`src/rtl/radix4_online_serializer_pkg.sv`:
```
// Shared definitions for the radix-4 online arithmetic units:
// signed-digit encodings, default digit width and serializer states.
package online_arith_pkg;

    localparam int RADIX_BITS_DEF = 3;

    localparam logic [2:0] DIGIT_ZERO = 3'b000;
    localparam logic [2:0] DIGIT_P1   = 3'b001;
    localparam logic [2:0] DIGIT_P2   = 3'b010;
    localparam logic [2:0] DIGIT_M1   = 3'b111;
    localparam logic [2:0] DIGIT_M2   = 3'b110;

    typedef enum logic [1:0] {
        ST_IDLE = 2'd0,
        ST_SEND = 2'd1,
        ST_PAD  = 2'd2
    } ser_state_e;

    // grp = {I[2k+1], I[2k], I[2k-1]}
    function automatic logic [2:0] booth_digit(
        input logic [2:0] grp
    );
        logic [2:0] d;
        d = DIGIT_ZERO;
        case (grp)
            3'b000:  d = DIGIT_ZERO;
            3'b001:  d = DIGIT_P1;
            3'b010:  d = DIGIT_P1;
            3'b011:  d = DIGIT_P2;
            3'b100:  d = DIGIT_M2;
            3'b101:  d = DIGIT_M1;
            3'b110:  d = DIGIT_M1;
            default: d = DIGIT_ZERO;
        endcase
        return d;
    endfunction

endpackage

```
`src/rtl/radix4_online_serializer_if.sv`:
```
// Operand-in / digit-out handshake bundle of the serializer.
// The slave modport is the serializer side.
interface radix4_online_serializer_if
    import online_arith_pkg::*;
#(
    parameter int NO_OF_DIGITS = 4,
    parameter int RADIX_BITS   = RADIX_BITS_DEF
);

    logic                      in_valid;
    logic                      in_ready;
    logic [2*NO_OF_DIGITS-1:0] in_data;
    logic                      out_valid;
    logic                      out_ready;
    logic [RADIX_BITS-1:0]     out_digit;
    logic                      out_first;
    logic                      out_last;

    modport master (
        output in_valid,
        output in_data,
        output out_ready,
        input  in_ready,
        input  out_valid,
        input  out_digit,
        input  out_first,
        input  out_last
    );

    modport slave (
        input  in_valid,
        input  in_data,
        input  out_ready,
        output in_ready,
        output out_valid,
        output out_digit,
        output out_first,
        output out_last
    );

endinterface

```
`src/rtl/radix4_online_serializer_recoder.sv`:
```
// Combinational Booth radix-4 recoder: two's-complement operand in,
// signed digits {-2..2} out, most-significant digit in the top field.
module booth_radix4_recoder
    import online_arith_pkg::*;
#(
    parameter int NO_OF_DIGITS = 4,
    parameter int RADIX_BITS   = RADIX_BITS_DEF
) (
    input  logic [2*NO_OF_DIGITS-1:0]          operand,
    output logic [NO_OF_DIGITS*RADIX_BITS-1:0] digits
);

    // Append the implicit I[-1] = 0 below the LSB.
    logic [2*NO_OF_DIGITS:0] ext;

    assign ext = {operand, 1'b0};

    for (genvar k = 0; k < NO_OF_DIGITS; k++) begin : g_dig
        assign digits[k*RADIX_BITS +: RADIX_BITS] =
            RADIX_BITS'($signed(booth_digit(ext[2*k +: 3])));
    end

endmodule

```
`src/rtl/radix4_online_serializer.sv`:
```
// Radix-4 online serializer: recodes one operand per transaction and
// streams its digits MSD first, followed by PAD_DIGITS zero digits.
module radix4_online_serializer
    import online_arith_pkg::*;
#(
    parameter int NO_OF_DIGITS = 4,
    parameter int RADIX_BITS   = RADIX_BITS_DEF,
    parameter int PAD_DIGITS   = 2
) (
    input logic                        clk,
    input logic                        reset,
    radix4_online_serializer_if.slave  bus
);

    localparam int TOTAL = NO_OF_DIGITS + PAD_DIGITS;
    localparam int CW    = (TOTAL > 1) ? $clog2(TOTAL) : 1;
    localparam int VW    = NO_OF_DIGITS * RADIX_BITS;

    localparam logic [CW-1:0] LSD_CNT = CW'(NO_OF_DIGITS - 1);
    localparam logic [CW-1:0] END_CNT = CW'(TOTAL - 1);

    localparam logic PAD_EN   = (PAD_DIGITS > 0);
    localparam logic ONE_PAD  = (PAD_DIGITS == 1);
    localparam logic ONE_BEAT = (TOTAL == 1);

    localparam logic [1:0] IDLE = ST_IDLE;
    localparam logic [1:0] SEND = ST_SEND;
    localparam logic [1:0] PAD  = ST_PAD;

    logic [1:0]            state;
    logic [CW-1:0]         cnt;
    logic [CW-1:0]         cnt_inc;
    logic [VW-1:0]         rec_vec;
    logic [VW-1:0]         sh;
    logic                  out_valid_q;
    logic [RADIX_BITS-1:0] out_digit_q;
    logic                  out_first_q;
    logic                  out_last_q;
    logic                  beat;

    booth_radix4_recoder #(
        .NO_OF_DIGITS (NO_OF_DIGITS),
        .RADIX_BITS   (RADIX_BITS)
    ) u_recoder (
        .operand (bus.in_data),
        .digits  (rec_vec)
    );

    assign cnt_inc = cnt + 1'b1;
    assign beat    = out_valid_q && bus.out_ready;

    // sh holds the digits not yet loaded into out_digit, next one on top.
    always_ff @(posedge clk) begin
        if (reset) begin
            state       <= IDLE;
            cnt         <= '0;
            sh          <= '0;
            out_valid_q <= 1'b0;
            out_digit_q <= '0;
            out_first_q <= 1'b0;
            out_last_q  <= 1'b0;
        end else begin
            unique case (state)
                IDLE: begin
                    if (bus.in_valid) begin
                        state       <= SEND;
                        cnt         <= '0;
                        sh          <= rec_vec << RADIX_BITS;
                        out_valid_q <= 1'b1;
                        out_digit_q <= rec_vec[VW-1 -: RADIX_BITS];
                        out_first_q <= 1'b1;
                        out_last_q  <= ONE_BEAT;
                    end
                end
                SEND: begin
                    if (beat) begin
                        out_first_q <= 1'b0;
                        if (cnt == LSD_CNT) begin
                            out_digit_q <= '0;
                            if (PAD_EN) begin
                                state      <= PAD;
                                cnt        <= cnt_inc;
                                out_last_q <= ONE_PAD;
                            end else begin
                                state       <= IDLE;
                                cnt         <= '0;
                                out_valid_q <= 1'b0;
                                out_last_q  <= 1'b0;
                            end
                        end else begin
                            cnt         <= cnt_inc;
                            sh          <= sh << RADIX_BITS;
                            out_digit_q <= sh[VW-1 -: RADIX_BITS];
                            out_last_q  <= !PAD_EN
                                        && (cnt_inc == LSD_CNT);
                        end
                    end
                end
                PAD: begin
                    if (beat) begin
                        if (cnt == END_CNT) begin
                            state       <= IDLE;
                            cnt         <= '0;
                            out_valid_q <= 1'b0;
                            out_last_q  <= 1'b0;
                        end else begin
                            cnt        <= cnt_inc;
                            out_last_q <= (cnt_inc == END_CNT);
                        end
                    end
                end
                default: begin
                    state       <= IDLE;
                    cnt         <= '0;
                    out_valid_q <= 1'b0;
                    out_digit_q <= '0;
                    out_first_q <= 1'b0;
                    out_last_q  <= 1'b0;
                end
            endcase
        end
    end

    assign bus.in_ready  = (state == IDLE) && !reset;
    assign bus.out_valid = out_valid_q;
    assign bus.out_digit = out_digit_q;
    assign bus.out_first = out_first_q;
    assign bus.out_last  = out_last_q;

endmodule

```
`src/flat_wrapper.sv`:
```
// flat-port wrapper written by rule: the top's interface ports become plain ports
module radix4_online_serializer_flat import online_arith_pkg::*;
#(
    parameter int NO_OF_DIGITS = 4,
    parameter int RADIX_BITS   = RADIX_BITS_DEF,
    parameter int PAD_DIGITS   = 2
)
  (clk, reset, bus_in_valid, bus_in_data, bus_out_ready, bus_in_ready, bus_out_valid, bus_out_digit, bus_out_first, bus_out_last);
  radix4_online_serializer_if #(.NO_OF_DIGITS(NO_OF_DIGITS), .RADIX_BITS(RADIX_BITS)) bus_i ();
  input logic clk;
  input logic reset;
  input wire logic [$bits(bus_i.in_valid)-1:0] bus_in_valid;
  input wire logic [$bits(bus_i.in_data)-1:0] bus_in_data;
  input wire logic [$bits(bus_i.out_ready)-1:0] bus_out_ready;
  output wire logic [$bits(bus_i.in_ready)-1:0] bus_in_ready;
  output wire logic [$bits(bus_i.out_valid)-1:0] bus_out_valid;
  output wire logic [$bits(bus_i.out_digit)-1:0] bus_out_digit;
  output wire logic [$bits(bus_i.out_first)-1:0] bus_out_first;
  output wire logic [$bits(bus_i.out_last)-1:0] bus_out_last;
  assign bus_i.in_valid = bus_in_valid;
  assign bus_i.in_data = bus_in_data;
  assign bus_i.out_ready = bus_out_ready;
  assign bus_in_ready = bus_i.in_ready;
  assign bus_out_valid = bus_i.out_valid;
  assign bus_out_digit = bus_i.out_digit;
  assign bus_out_first = bus_i.out_first;
  assign bus_out_last = bus_i.out_last;
  radix4_online_serializer #(.NO_OF_DIGITS(NO_OF_DIGITS), .RADIX_BITS(RADIX_BITS), .PAD_DIGITS(PAD_DIGITS)) u_core (.clk(clk), .reset(reset), .bus(bus_i));
endmodule
```
`config.mk`:
```
export PLATFORM = ihp-sg13g2
export DESIGN_NAME = radix4_online_serializer_flat
export DESIGN_NICKNAME = d
export VERILOG_FILES = /design/src/rtl/radix4_online_serializer_pkg.sv /design/src/rtl/radix4_online_serializer_if.sv /design/src/rtl/radix4_online_serializer_recoder.sv /design/src/rtl/radix4_online_serializer.sv /design/src/flat_wrapper.sv
export SDC_FILE = /design/constraint.sdc
export NUM_CORES = 1
export LEC_CHECK = 0
export BUFFER_PORTS_ARGS = -buffer_cell sg13g2_buf_4
export CAP_MARGIN = 20
export CORE_AREA = 18 18 81 84
export DETAILED_ROUTE_END_ITERATION = 10
export DIE_AREA = 0 0 99 102
export PLACE_DENSITY_LB_ADDON = 0.15
export RECOVER_POWER = 100
export SLEW_MARGIN = 20
export SYNTH_ARGS = -nofsm -noshare
export SYNTH_HDL_FRONTEND = slang
export SYNTH_SLANG_ARGS = --single-unit
```
`constraint.sdc`:
```
create_clock -name clk -period 1.1 [get_ports clk]
set_input_delay 0.22 -clock clk [delete_from_list [all_inputs] [get_ports clk]]
set_output_delay 0.22 -clock clk [all_outputs]
set_load 0.005 [all_outputs]
```
==> flow_metrics.env, run 1 <==
export IMPL_status="complete, no violations"
export IMPL_dieWidth_um=99
export IMPL_num_fill_cells=228
export IMPL_die_y_um=102
export IMPL_num_antenna_cells=0
export IMPL_antenna_found_initial=0
export IMPL_hold_path_class="in2reg"
export IMPL_critPathLaunchType="flop"
export IMPL_utilization_pct=63.53
export IMPL_die_area_um2=10100
export IMPL_cts_sinks=19
export IMPL_overflow=0
export IMPL_grt_max_degree=9
export IMPL_final_nets=195
export IMPL_grt_pass1_wl_um=5860
export IMPL_path_max_fanout=7
export IMPL_required_ns=1.17
export IMPL_synth_area_um2=2058
export IMPL_ant_nets=0
export IMPL_grt_pass1_vias=971
export IMPL_ioPinCount=19
export IMPL_h_tree_depth=2
export IMPL_synth_top_area_share_pct=45.24
export IMPL_worstPathCellList="buf_4 -> nor2b_2 -> nand3_1 -> buf_1 -> buf_1 -> nand4_1 -> o21ai_1"
export IMPL_clockBufferDepth=2
export IMPL_ir_drop_mv=6.666
export IMPL_p_per_area_nw_per_um2=713.6
export IMPL_crit_top_cell="buf_1"
export IMPL_place_gp_congestion=0.4547
export IMPL_synth_top_area_cell="dfrbpq_1"
export IMPL_synth_top_cells_by_count="dfrbpq_1, a21oi_1, nand2_1, nand3_1, nor3_1"
export IMPL_ys_flop_type="dfrbpq_1"
export IMPL_drc=0
export IMPL_insertion_delay_ns=0.20
export IMPL_cp_slowest_stage_delay_ns=0.23
export IMPL_synth_seq_cells=19
export IMPL_yosysWarningCount=1
export IMPL_slowest_stage="dfrbpq_2"
export IMPL_cts_made_buffers=5
export IMPL_grt_usage_pct=5.403
export IMPL_skew_ns=0.003027
export IMPL_finalHoldViolCount=0
export IMPL_ys_seq_area_share_pct=45.24
export IMPL_first_pass_iters=4
export IMPL_hold_buffers=0
export IMPL_setup_viol=0
export IMPL_critical_path_class="reg2reg"
export IMPL_drv_fanout=0
export IMPL_cp_end_kind="flop"
export IMPL_synth_area_top_cells="dfrbpq_1, a21oi_1, nand3_1"
export IMPL_critPathTopFamily="buffers and inverters"
export IMPL_dp_hpwl_um=2842
export IMPL_core_region_area_um2=4010
export IMPL_yosys_cell_types_count=28
export IMPL_rows=17
export IMPL_drtIter0Drc=53
export IMPL_hold_depth=2
export IMPL_post_drt_wl_per_cell_um=20.45
export IMPL_fin_crit_sh_pct=93.24
export IMPL_syn_instance_count=130
export IMPL_crit_arrival_ns=1.10
export IMPL_tap_cell_count=0
export IMPL_initial_utilization_pct=51.31
export IMPL_cts_tree="built"
export IMPL_drv_cap=0
export IMPL_critPathBufInv=3
export IMPL_fin_crit_ns=1.026
export IMPL_synth_avg_cell_area_um2=15.83
export IMPL_clk_pin_slew_worst_paths_ns=0.06
export IMPL_totalPowerFinal_mw=1.818
export IMPL_vias=1044
export IMPL_max_freq_mhz=975.0
export IMPL_io_buffers=18
export IMPL_worst_slew_pin_slew_ns=0.2662
export IMPL_synth_most_common_cell="dfrbpq_1"
export IMPL_leakage_nw=100.4
export IMPL_area_growth_synth_to_final_pct=23.81
export IMPL_r2r_cells=7
export IMPL_clock_root_buffer="buf_2"
export IMPL_slew_headroom_pct=89.38
export IMPL_path_depth=7
export IMPL_routed_wl_um=3721
export IMPL_drive_gt1_share_pct=12.64
export IMPL_viasPerCell=5.736
export IMPL_timing_final_max_slew_violations=0
## flip-flops by register name (all words and copies together), names as in the netlist
name                  count
u_core.state              2
u_core.bus.out_valid      1
u_core.cnt                3
u_core.bus.out_last       1
u_core.sh                 8
u_core.bus.out_digit      3
u_core.bus.out_first      1
## cells by family (layout without fill, tap and decap cells)
kind of cell | count (synthesis) | after routing | share of synthesized area [%]
AOI/OAI and AO/OA | 30 | 30 | 15.08
xor gates and xnor gates | 7 | 7 | 4.938
buffers and inverters | 13 | 47 | 5.997
DFF | 19 | 19 | 45.24
muxes | 3 | 3 | 2.646
other | 1 | 19 | 0.3527
and+or+nand+nor | 57 | 57 | 25.75
## stage by stage
stage | area (um2) | hold WS [ns] | setup TNS [ns] | worst slack, ns | instances
2_1_floorplan | 2188 | 0.2679 | 0 | 0.1681 | 148
3_3_place_gp | 2444 | 0.2857 | 0 | 0.04656 | 170
3_5_place_dp | 2444 | 0.2851 | 0 | 0.01336 | 170
4_1_cts | 2495 | 0.1771 | 0 | 0.0001118 | 176
5_1_grt | 2547 | 0.1531 | -0.01144 | -0.01144 | 182
6_report | 2547 | 0.1828 | 0 | 0.07438 | 182
## power breakdown
group	switching, mW	internal, mW
clock	0.158	0.0933
combinational	0.233	0.225
sequential	0.0466	1.06
## metal layers
layer   vias to the layer above  wire [um]  track usage, %
Metal1                      560          -               -
Metal2                      452       1936           13.54
Metal3                       32       1623           8.436
Metal4                        0        161          0.1410
Metal5                        -          0               0
## worst reg2reg max path: cells and delay by family (launching register included)
family          cells  stage delay, ns
compound gates      1            0.06
buf+inv             3            0.35
simple gates        3            0.26
flops               1            0.23
## path summary, 6_finish.rpt
path                                startpoint                                end  slack (ns)
setup / recovery  u_core.state[1]$_SDFFE_PP0P_         u_core.sh[10]$_SDFFE_PP0P_        0.07
hold / removal                           reset  u_core.bus.out_valid$_SDFFE_PP0P_        0.18
setup reg to reg  u_core.state[1]$_SDFFE_PP0P_         u_core.sh[10]$_SDFFE_PP0P_        0.07
hold reg to reg      u_core.sh[7]$_SDFFE_PP0P_          u_core.sh[7]$_SDFFE_PP0P_        0.30
## repair_timing
item	CTS	global route
pin swaps	1	3
gates resized for setup	0	3
gates cloned	0	0
setup endpoints to repair	1	12
setup buffers	0	6
## final cells by class
class | instances | area [um2] | area share, %
Multi-Input combinational cell | 97 | 996.1 | 39.10
Tie cell | 19 | 137.9 | 5.413
Inverter | 5 | 27.22 | 1.068
Sequential cell | 19 | 934.4 | 36.68
Clock buffer | 5 | 45.36 | 1.781
Clock inverter | 1 | 5.443 | 0.2137
Timing Repair Buffer | 36 | 401.0 | 15.74
## layout by cell type, fill, tap and decap left out, types with 7 or more instances in the layout
| cell | instances |
|---|---|
| dfrbpq_1 | 17 |
| nor3_1 | 9 |
| buf_4 | 12 |
| o21ai_1 | 7 |
| nand2_1 | 11 |
| a21oi_1 | 14 |
| buf_1 | 16 |
| nand3_1 | 9 |
| tiehi | 19 |
No activity file was read; power rests on OpenSTA's default activity.
==> run 2, diff against run 1 <==
Settings changed: PLACE_DENSITY set to 0.82, PLACE_DENSITY_LB_ADDON 0.15 to not set.
==> run 2 against run 1 <==
Utilization down 0.50 points. Clock skew up 0.0052 ns. Via count up 6.3%. Cell count down 1.1%. Count of clock-buffer cells in the layout unchanged. Clock power down 3%. Sequential power about the same. Total power down 0.27%. Register-to-register slack worse by 0.02 ns.
==> flow_metrics.env, run 2 (synthesis gave the netlist of run 1 again) <==
export IMPL_status="complete, no violations"
export IMPL_worstPathCellList="nand3b_1 -> buf_1 -> and2_1 -> a221oi_1 -> nor3_1"
export IMPL_h_tree_depth=2
export IMPL_setup_ws_ns=0.05874
export IMPL_pre_cts_ws_ns=0.05717
export IMPL_place_gp_congestion=0.4832
export IMPL_path_max_fanout=6
export IMPL_routed_wl_um=3926
export IMPL_drv_fanout=0
export IMPL_critical_path_class="reg2reg"
export IMPL_holdWs_ns=0.1759
export IMPL_leakage_nw=104.6
export IMPL_placed_area_um2=2440
export IMPL_fin_crit_ns=1.041
export IMPL_cts_tree="built"
export IMPL_grt_pass1_vias=1080
export IMPL_crit_arrival_ns=1.11
export IMPL_drtIter0Drc=96
export IMPL_die_area_um2=10100
export IMPL_drive_gt1_share_pct=13.33
export IMPL_hold_path_class="in2reg"
export IMPL_p_per_area_nw_per_um2=717.2
export IMPL_area_growth_synth_to_final_pct=22.84
export IMPL_vias=1110
export IMPL_slowest_stage="dfrbpq_1"
export IMPL_cp_slowest_stage_delay_ns=0.24
export IMPL_viasPerCell=6.167
export IMPL_timing_final_max_slew_violations=0
export IMPL_ir_drop_mv=3.882
export IMPL_r2r_cells=5
export IMPL_slew_headroom_pct=89.39
export IMPL_cp_startpoint="u_core.cnt[0]$_SDFFE_PP0P_"
export IMPL_cts_sinks=19
export IMPL_io_buffers=18
export IMPL_initial_utilization_pct=51.31
export IMPL_totalPowerFinal_mw=1.813
export IMPL_skew_ns=0.008188
export IMPL_tap_cell_count=0
export IMPL_first_pass_iters=4
export IMPL_critPathLaunchType="flop"
export IMPL_dieWidth_um=99
export IMPL_insertion_delay_ns=0.20
export IMPL_die_y_um=102
export IMPL_cp_end_kind="flop"
export IMPL_hold_depth=2
export IMPL_whs_endpoint="u_core.state[0]$_SDFFE_PP0P_"
export IMPL_regToRegSetupSlack_ns=0.06
export IMPL_ant_nets=0
export IMPL_worstHoldStart="reset"
export IMPL_grt_usage_pct=5.935
export IMPL_core_region_area_um2=4010
export IMPL_drv_cap=0
export IMPL_drc=0
export IMPL_max_freq_mhz=960.4
export IMPL_worst_slew_pin_slew_ns=0.2661
export IMPL_final_cell_mix="tiehi, dfrbpq_1, a21oi_1"
export IMPL_required_ns=1.17
export IMPL_grt_pass1_wl_um=6472
export IMPL_fin_crit_sh_pct=94.66
export IMPL_clockBufferDepth=2
export IMPL_final_common_cell="tiehi"
export IMPL_rows=17
export IMPL_finalHoldViolCount=0
export IMPL_setup_viol=0
export IMPL_cts_made_buffers=5
export IMPL_top_register="u_core.sh"
export IMPL_clk_pin_slew_worst_paths_ns=0.06
export IMPL_rr_startpoint="u_core.cnt[0]$_SDFFE_PP0P_"
export IMPL_dp_hpwl_um=2980
export IMPL_antenna_found_initial=0
export IMPL_num_antenna_cells=0
export IMPL_clock_root_buffer="buf_2"
export IMPL_fin_area_um2=2527
export IMPL_post_drt_wl_per_cell_um=21.81
export IMPL_final_nets=193
export IMPL_grt_max_degree=9
export IMPL_ioPinCount=19
export IMPL_worstReg2RegEnd="u_core.bus.out_digit[1]$_SDFFE_PP0P_"
export IMPL_largest_reg_flops=8
export IMPL_overflow=0
run 2: cell count changes in the layout (fill, tap and decap cells not counted), sizes merged:
cell	change
dlygate4sd1	-1
buf	-1
run 2: critical path, delay by kind of cell, from the launching register on:
family / cells / cell delay [ns]
flip-flops: 1 / 0.24
AO/OA/AOI/OAI: 1 / 0.19
AND/OR/NAND/NOR: 3 / 0.39
buffers and inverters: 1 / 0.11
run 2: worst max path at each step:
stage | endpoint | slack (ns) | depth (start not counted)
after global routing | u_core.sh[3]$_SDFFE_PP0P_ | -0.03 | 6
final | u_core.bus.out_digit[1]$_SDFFE_PP0P_ | 0.06 | 5
after global placement | u_core.sh[5]$_SDFFE_PP0P_ | 0.1 | 5
after floorplan | u_core.sh[8]$_SDFFE_PP0P_ | 0.17 | 6
after detailed placement | u_core.sh[8]$_SDFFE_PP0P_ | 0.06 | 4
after CTS | bus_in_ready | 0.002 | 3
run 2: final cells by class:
class,instances,area (um2)
tie,19,137.9
multi-input combinational,97,987.0
clock buffer,5,45.36
timing repair buffer,34,390.1
fill,213,1482
sequential,19,934.4
clock inverter,1,5.443
inverter,5,27.22
run 2: per-stage QoR:
step                cells  util [%]  setup TNS [ns]
finish                180     63.03               0
global route          180     63.03        -0.07377
CTS                   176     62.13               0
detailed placement    170     60.86               0
global placement      170     60.86               0
floorplan             148         -               0
run 2: timing repair:
item                                    4_1_cts  5_1_grt
endpoints found under the setup margin        0        8
hold endpoints to repair                      0        0
setup buffers                                 0        4
gates resized for setup                       0        5
hold buffers                                  0        0
run 2: layer usage:
metal	wire [um]	global-route usage, %
Metal2	2079	16.22
Metal3	1570	8.287
Metal4	273	0.04701
Metal5	3	0
run 2: where the power goes:
part | switching (mW) | internal (mW) | total, mW
sequential | 0.0471 | 1.06 | 1.11
combinational | 0.241 | 0.219 | 0.460
clock | 0.150 | 0.0931 | 0.243
total | 0.438 | 1.37 | 1.81
==> run 3, diff against run 2 <==
Settings changed: CORE_AREA 18 18 81 84 to not set, CORE_UTILIZATION set to 51, DIE_AREA 0 0 99 102 to not set, PLACE_DENSITY 0.82 to 0.83, REMOVE_ABC_BUFFERS set to 1.
Clock period 1.1 ns to 0.95 ns, I/O delays scaled along.
==> run 3 against run 2 <==
The flow now finishes with violations (negative setup slack). Count of clock-buffer cells in the layout is the same. Maximum frequency grew 0.37%. Flip-flop and latch count is the same. Routed wire length grew 6.6%. Die area shrank 3.9%. First-iteration DRC count shrank 15%. Sequential power grew 15%. Largest power group unchanged.
==> flow_metrics.env, run 3 (synthesis gave the netlist of run 1 again) <==
export IMPL_regArea_um2=934.4
export IMPL_die_y_um=98.52
export IMPL_p_clk_share_pct=12.5
export IMPL_cts_made_buffers=5
export IMPL_skew_ns=0.004449
export IMPL_cts_tree="built"
export IMPL_tap_cell_count=0
export IMPL_fin_area_um2=2720
export IMPL_crit_arrival_ns=1.10
export IMPL_setup_ws_ns=-0.08738
export IMPL_grt_usage_pct=6.447
export IMPL_grt_max_degree=9
export IMPL_leakage_nw=84.03
export IMPL_setup_tns_ns=-0.2766
export IMPL_worst_slew_pin_slew_ns=0.2112
export IMPL_drc=0
export IMPL_net_switching_power_uw=554.5
export IMPL_final_cell_mix="buf_1, tiehi, dfrbpq_1"
export IMPL_h_tree_depth=2
export IMPL_p_per_area_nw_per_um2=820.7
export IMPL_top_register="u_core.sh"
export IMPL_fin_crit_ns=1.037
export IMPL_initial_utilization_pct=54.10
export IMPL_drtIter0Drc=82
export IMPL_fin_crit_sh_pct=109.2
export IMPL_ir_drop_mv=10.06
export IMPL_insertion_delay_ns=0.19
export IMPL_status="finished with violations"
export IMPL_largest_reg_flops=8
export IMPL_cp_end_kind="flop"
export IMPL_switching_share_pct=24.84
export IMPL_hold_depth=2
export IMPL_place_gp_congestion=0.4355
export IMPL_routed_wl_um=4184
export IMPL_slew_headroom_pct=91.58
export IMPL_hold_path_class="in2reg"
export IMPL_final_common_cell="buf_1"
export IMPL_final_nets=212
export IMPL_r2r_cells=5
export IMPL_clockBufferDepth=2
export IMPL_overflow=0
export IMPL_rows=16
export IMPL_critical_path_class="reg2reg"
export IMPL_holdWs_ns=0.1416
export IMPL_violations="negative setup slack"
export IMPL_p_int_mw=1.677
export IMPL_core_region_area_um2=3803
export IMPL_clock_root_buffer="buf_2"
export IMPL_critPathLaunchType="flop"
export IMPL_placed_area_um2=2564
export IMPL_dp_hpwl_um=3239
export IMPL_viasPerCell=5.844
export IMPL_vias=1163
export IMPL_die_area_um2=9705
export IMPL_max_freq_mhz=964.0
export IMPL_setup_viol=11
export IMPL_grt_pass1_wl_um=6753
export IMPL_path_max_fanout=8
export IMPL_cts_sinks=19
export IMPL_required_ns=1.01
export IMPL_first_pass_iters=4
export IMPL_io_buffers=18
export IMPL_clk_pin_slew_worst_paths_ns=0.06
export IMPL_drv_fanout=0
export IMPL_seq_power_share_pct=57.4
export IMPL_power_share_combinational_pct=30.1
export IMPL_area_growth_synth_to_final_pct=32.19
export IMPL_num_fill_cells=175
export IMPL_timing_final_max_slew_violations=0
export IMPL_ant_nets=0
export IMPL_multi_input_area_um2=1025
export IMPL_num_antenna_cells=0
export IMPL_dieWidth_um=98.52
export IMPL_post_drt_wl_per_cell_um=21.03
export IMPL_ioPinCount=19
export IMPL_utilization_pct=71.52
export IMPL_grt_pass1_vias=1153
export IMPL_finalHoldViolCount=0
export IMPL_drv_cap=0
export IMPL_drive_gt1_share_pct=18.59
export IMPL_antenna_found_initial=0
export IMPL_rsz0062_at_grt="yes"
==> run 3: final timing paths <==
path / from / to / slack (ns)
min reg2reg: u_core.bus.out_digit[0]$_SDFFE_PP0P_ / u_core.bus.out_digit[0]$_SDFFE_PP0P_ / 0.31
min: reset / u_core.sh[5]$_SDFFE_PP0P_ / 0.14
max: u_core.state[0]$_SDFFE_PP0P_ / u_core.cnt[1]$_SDFFE_PP0P_ / -0.09
max reg2reg: u_core.state[0]$_SDFFE_PP0P_ / u_core.cnt[1]$_SDFFE_PP0P_ / -0.09
==> run 3: power groups by stage <==
stage	registers, mW	logic [mW]	clock network [mW]
6_report	1.28	0.672	0.279
5_1_grt	1.29	0.729	0.325
4_1_cts	1.28	0.633	0.287
3_5_place_dp	1.30	0.588	0
3_3_place_gp	1.29	0.563	0
2_1_floorplan	1.30	0.314	0
==> run 3: timing repair <==
action / CTS / global route
endpoints found under the setup margin: 19 / 20
pin swaps: 6 / 11
hold buffers: 0 / 0
setup buffers: 7 / 2
gates resized for setup: 7 / 6
==> run 3: critical path: stages, from the launching register on <==
cell	delay, ns
dfrbpq_2	0.23
xor2_1	0.12
a22oi_1	0.20
buf_1	0.12
nand4_1	0.16
o21ai_1	0.08
==> run 3: per-layer routing <==
layer   GRT usage (%)  routed length, um
Metal5              0                  0
Metal4         0.3608                291
Metal3          9.318               1655
Metal2          17.16               2237
==> run 3: final cells by class <==
cell class / instances / area share, %
multi-input cells: 97 / 37.69
clock buffers: 5 / 1.668
flip-flops and latches: 19 / 34.36
repair buffers: 53 / 20.01
inverters: 5 / 1.001
tie cells: 19 / 5.070
clock inverters: 1 / 0.2001
==> run 3: stage by stage <==
step / instances / setup WS, ns / power [mW]
6_report: 199 / -0.08738 / 2.232
5_1_grt: 199 / -0.1557 / 2.340
4_1_cts: 197 / 0.0005450 / 2.201
3_5_place_dp: 184 / -0.06592 / 1.887
3_3_place_gp: 184 / -0.01938 / 1.856
2_1_floorplan: 140 / -0.1011 / 1.613
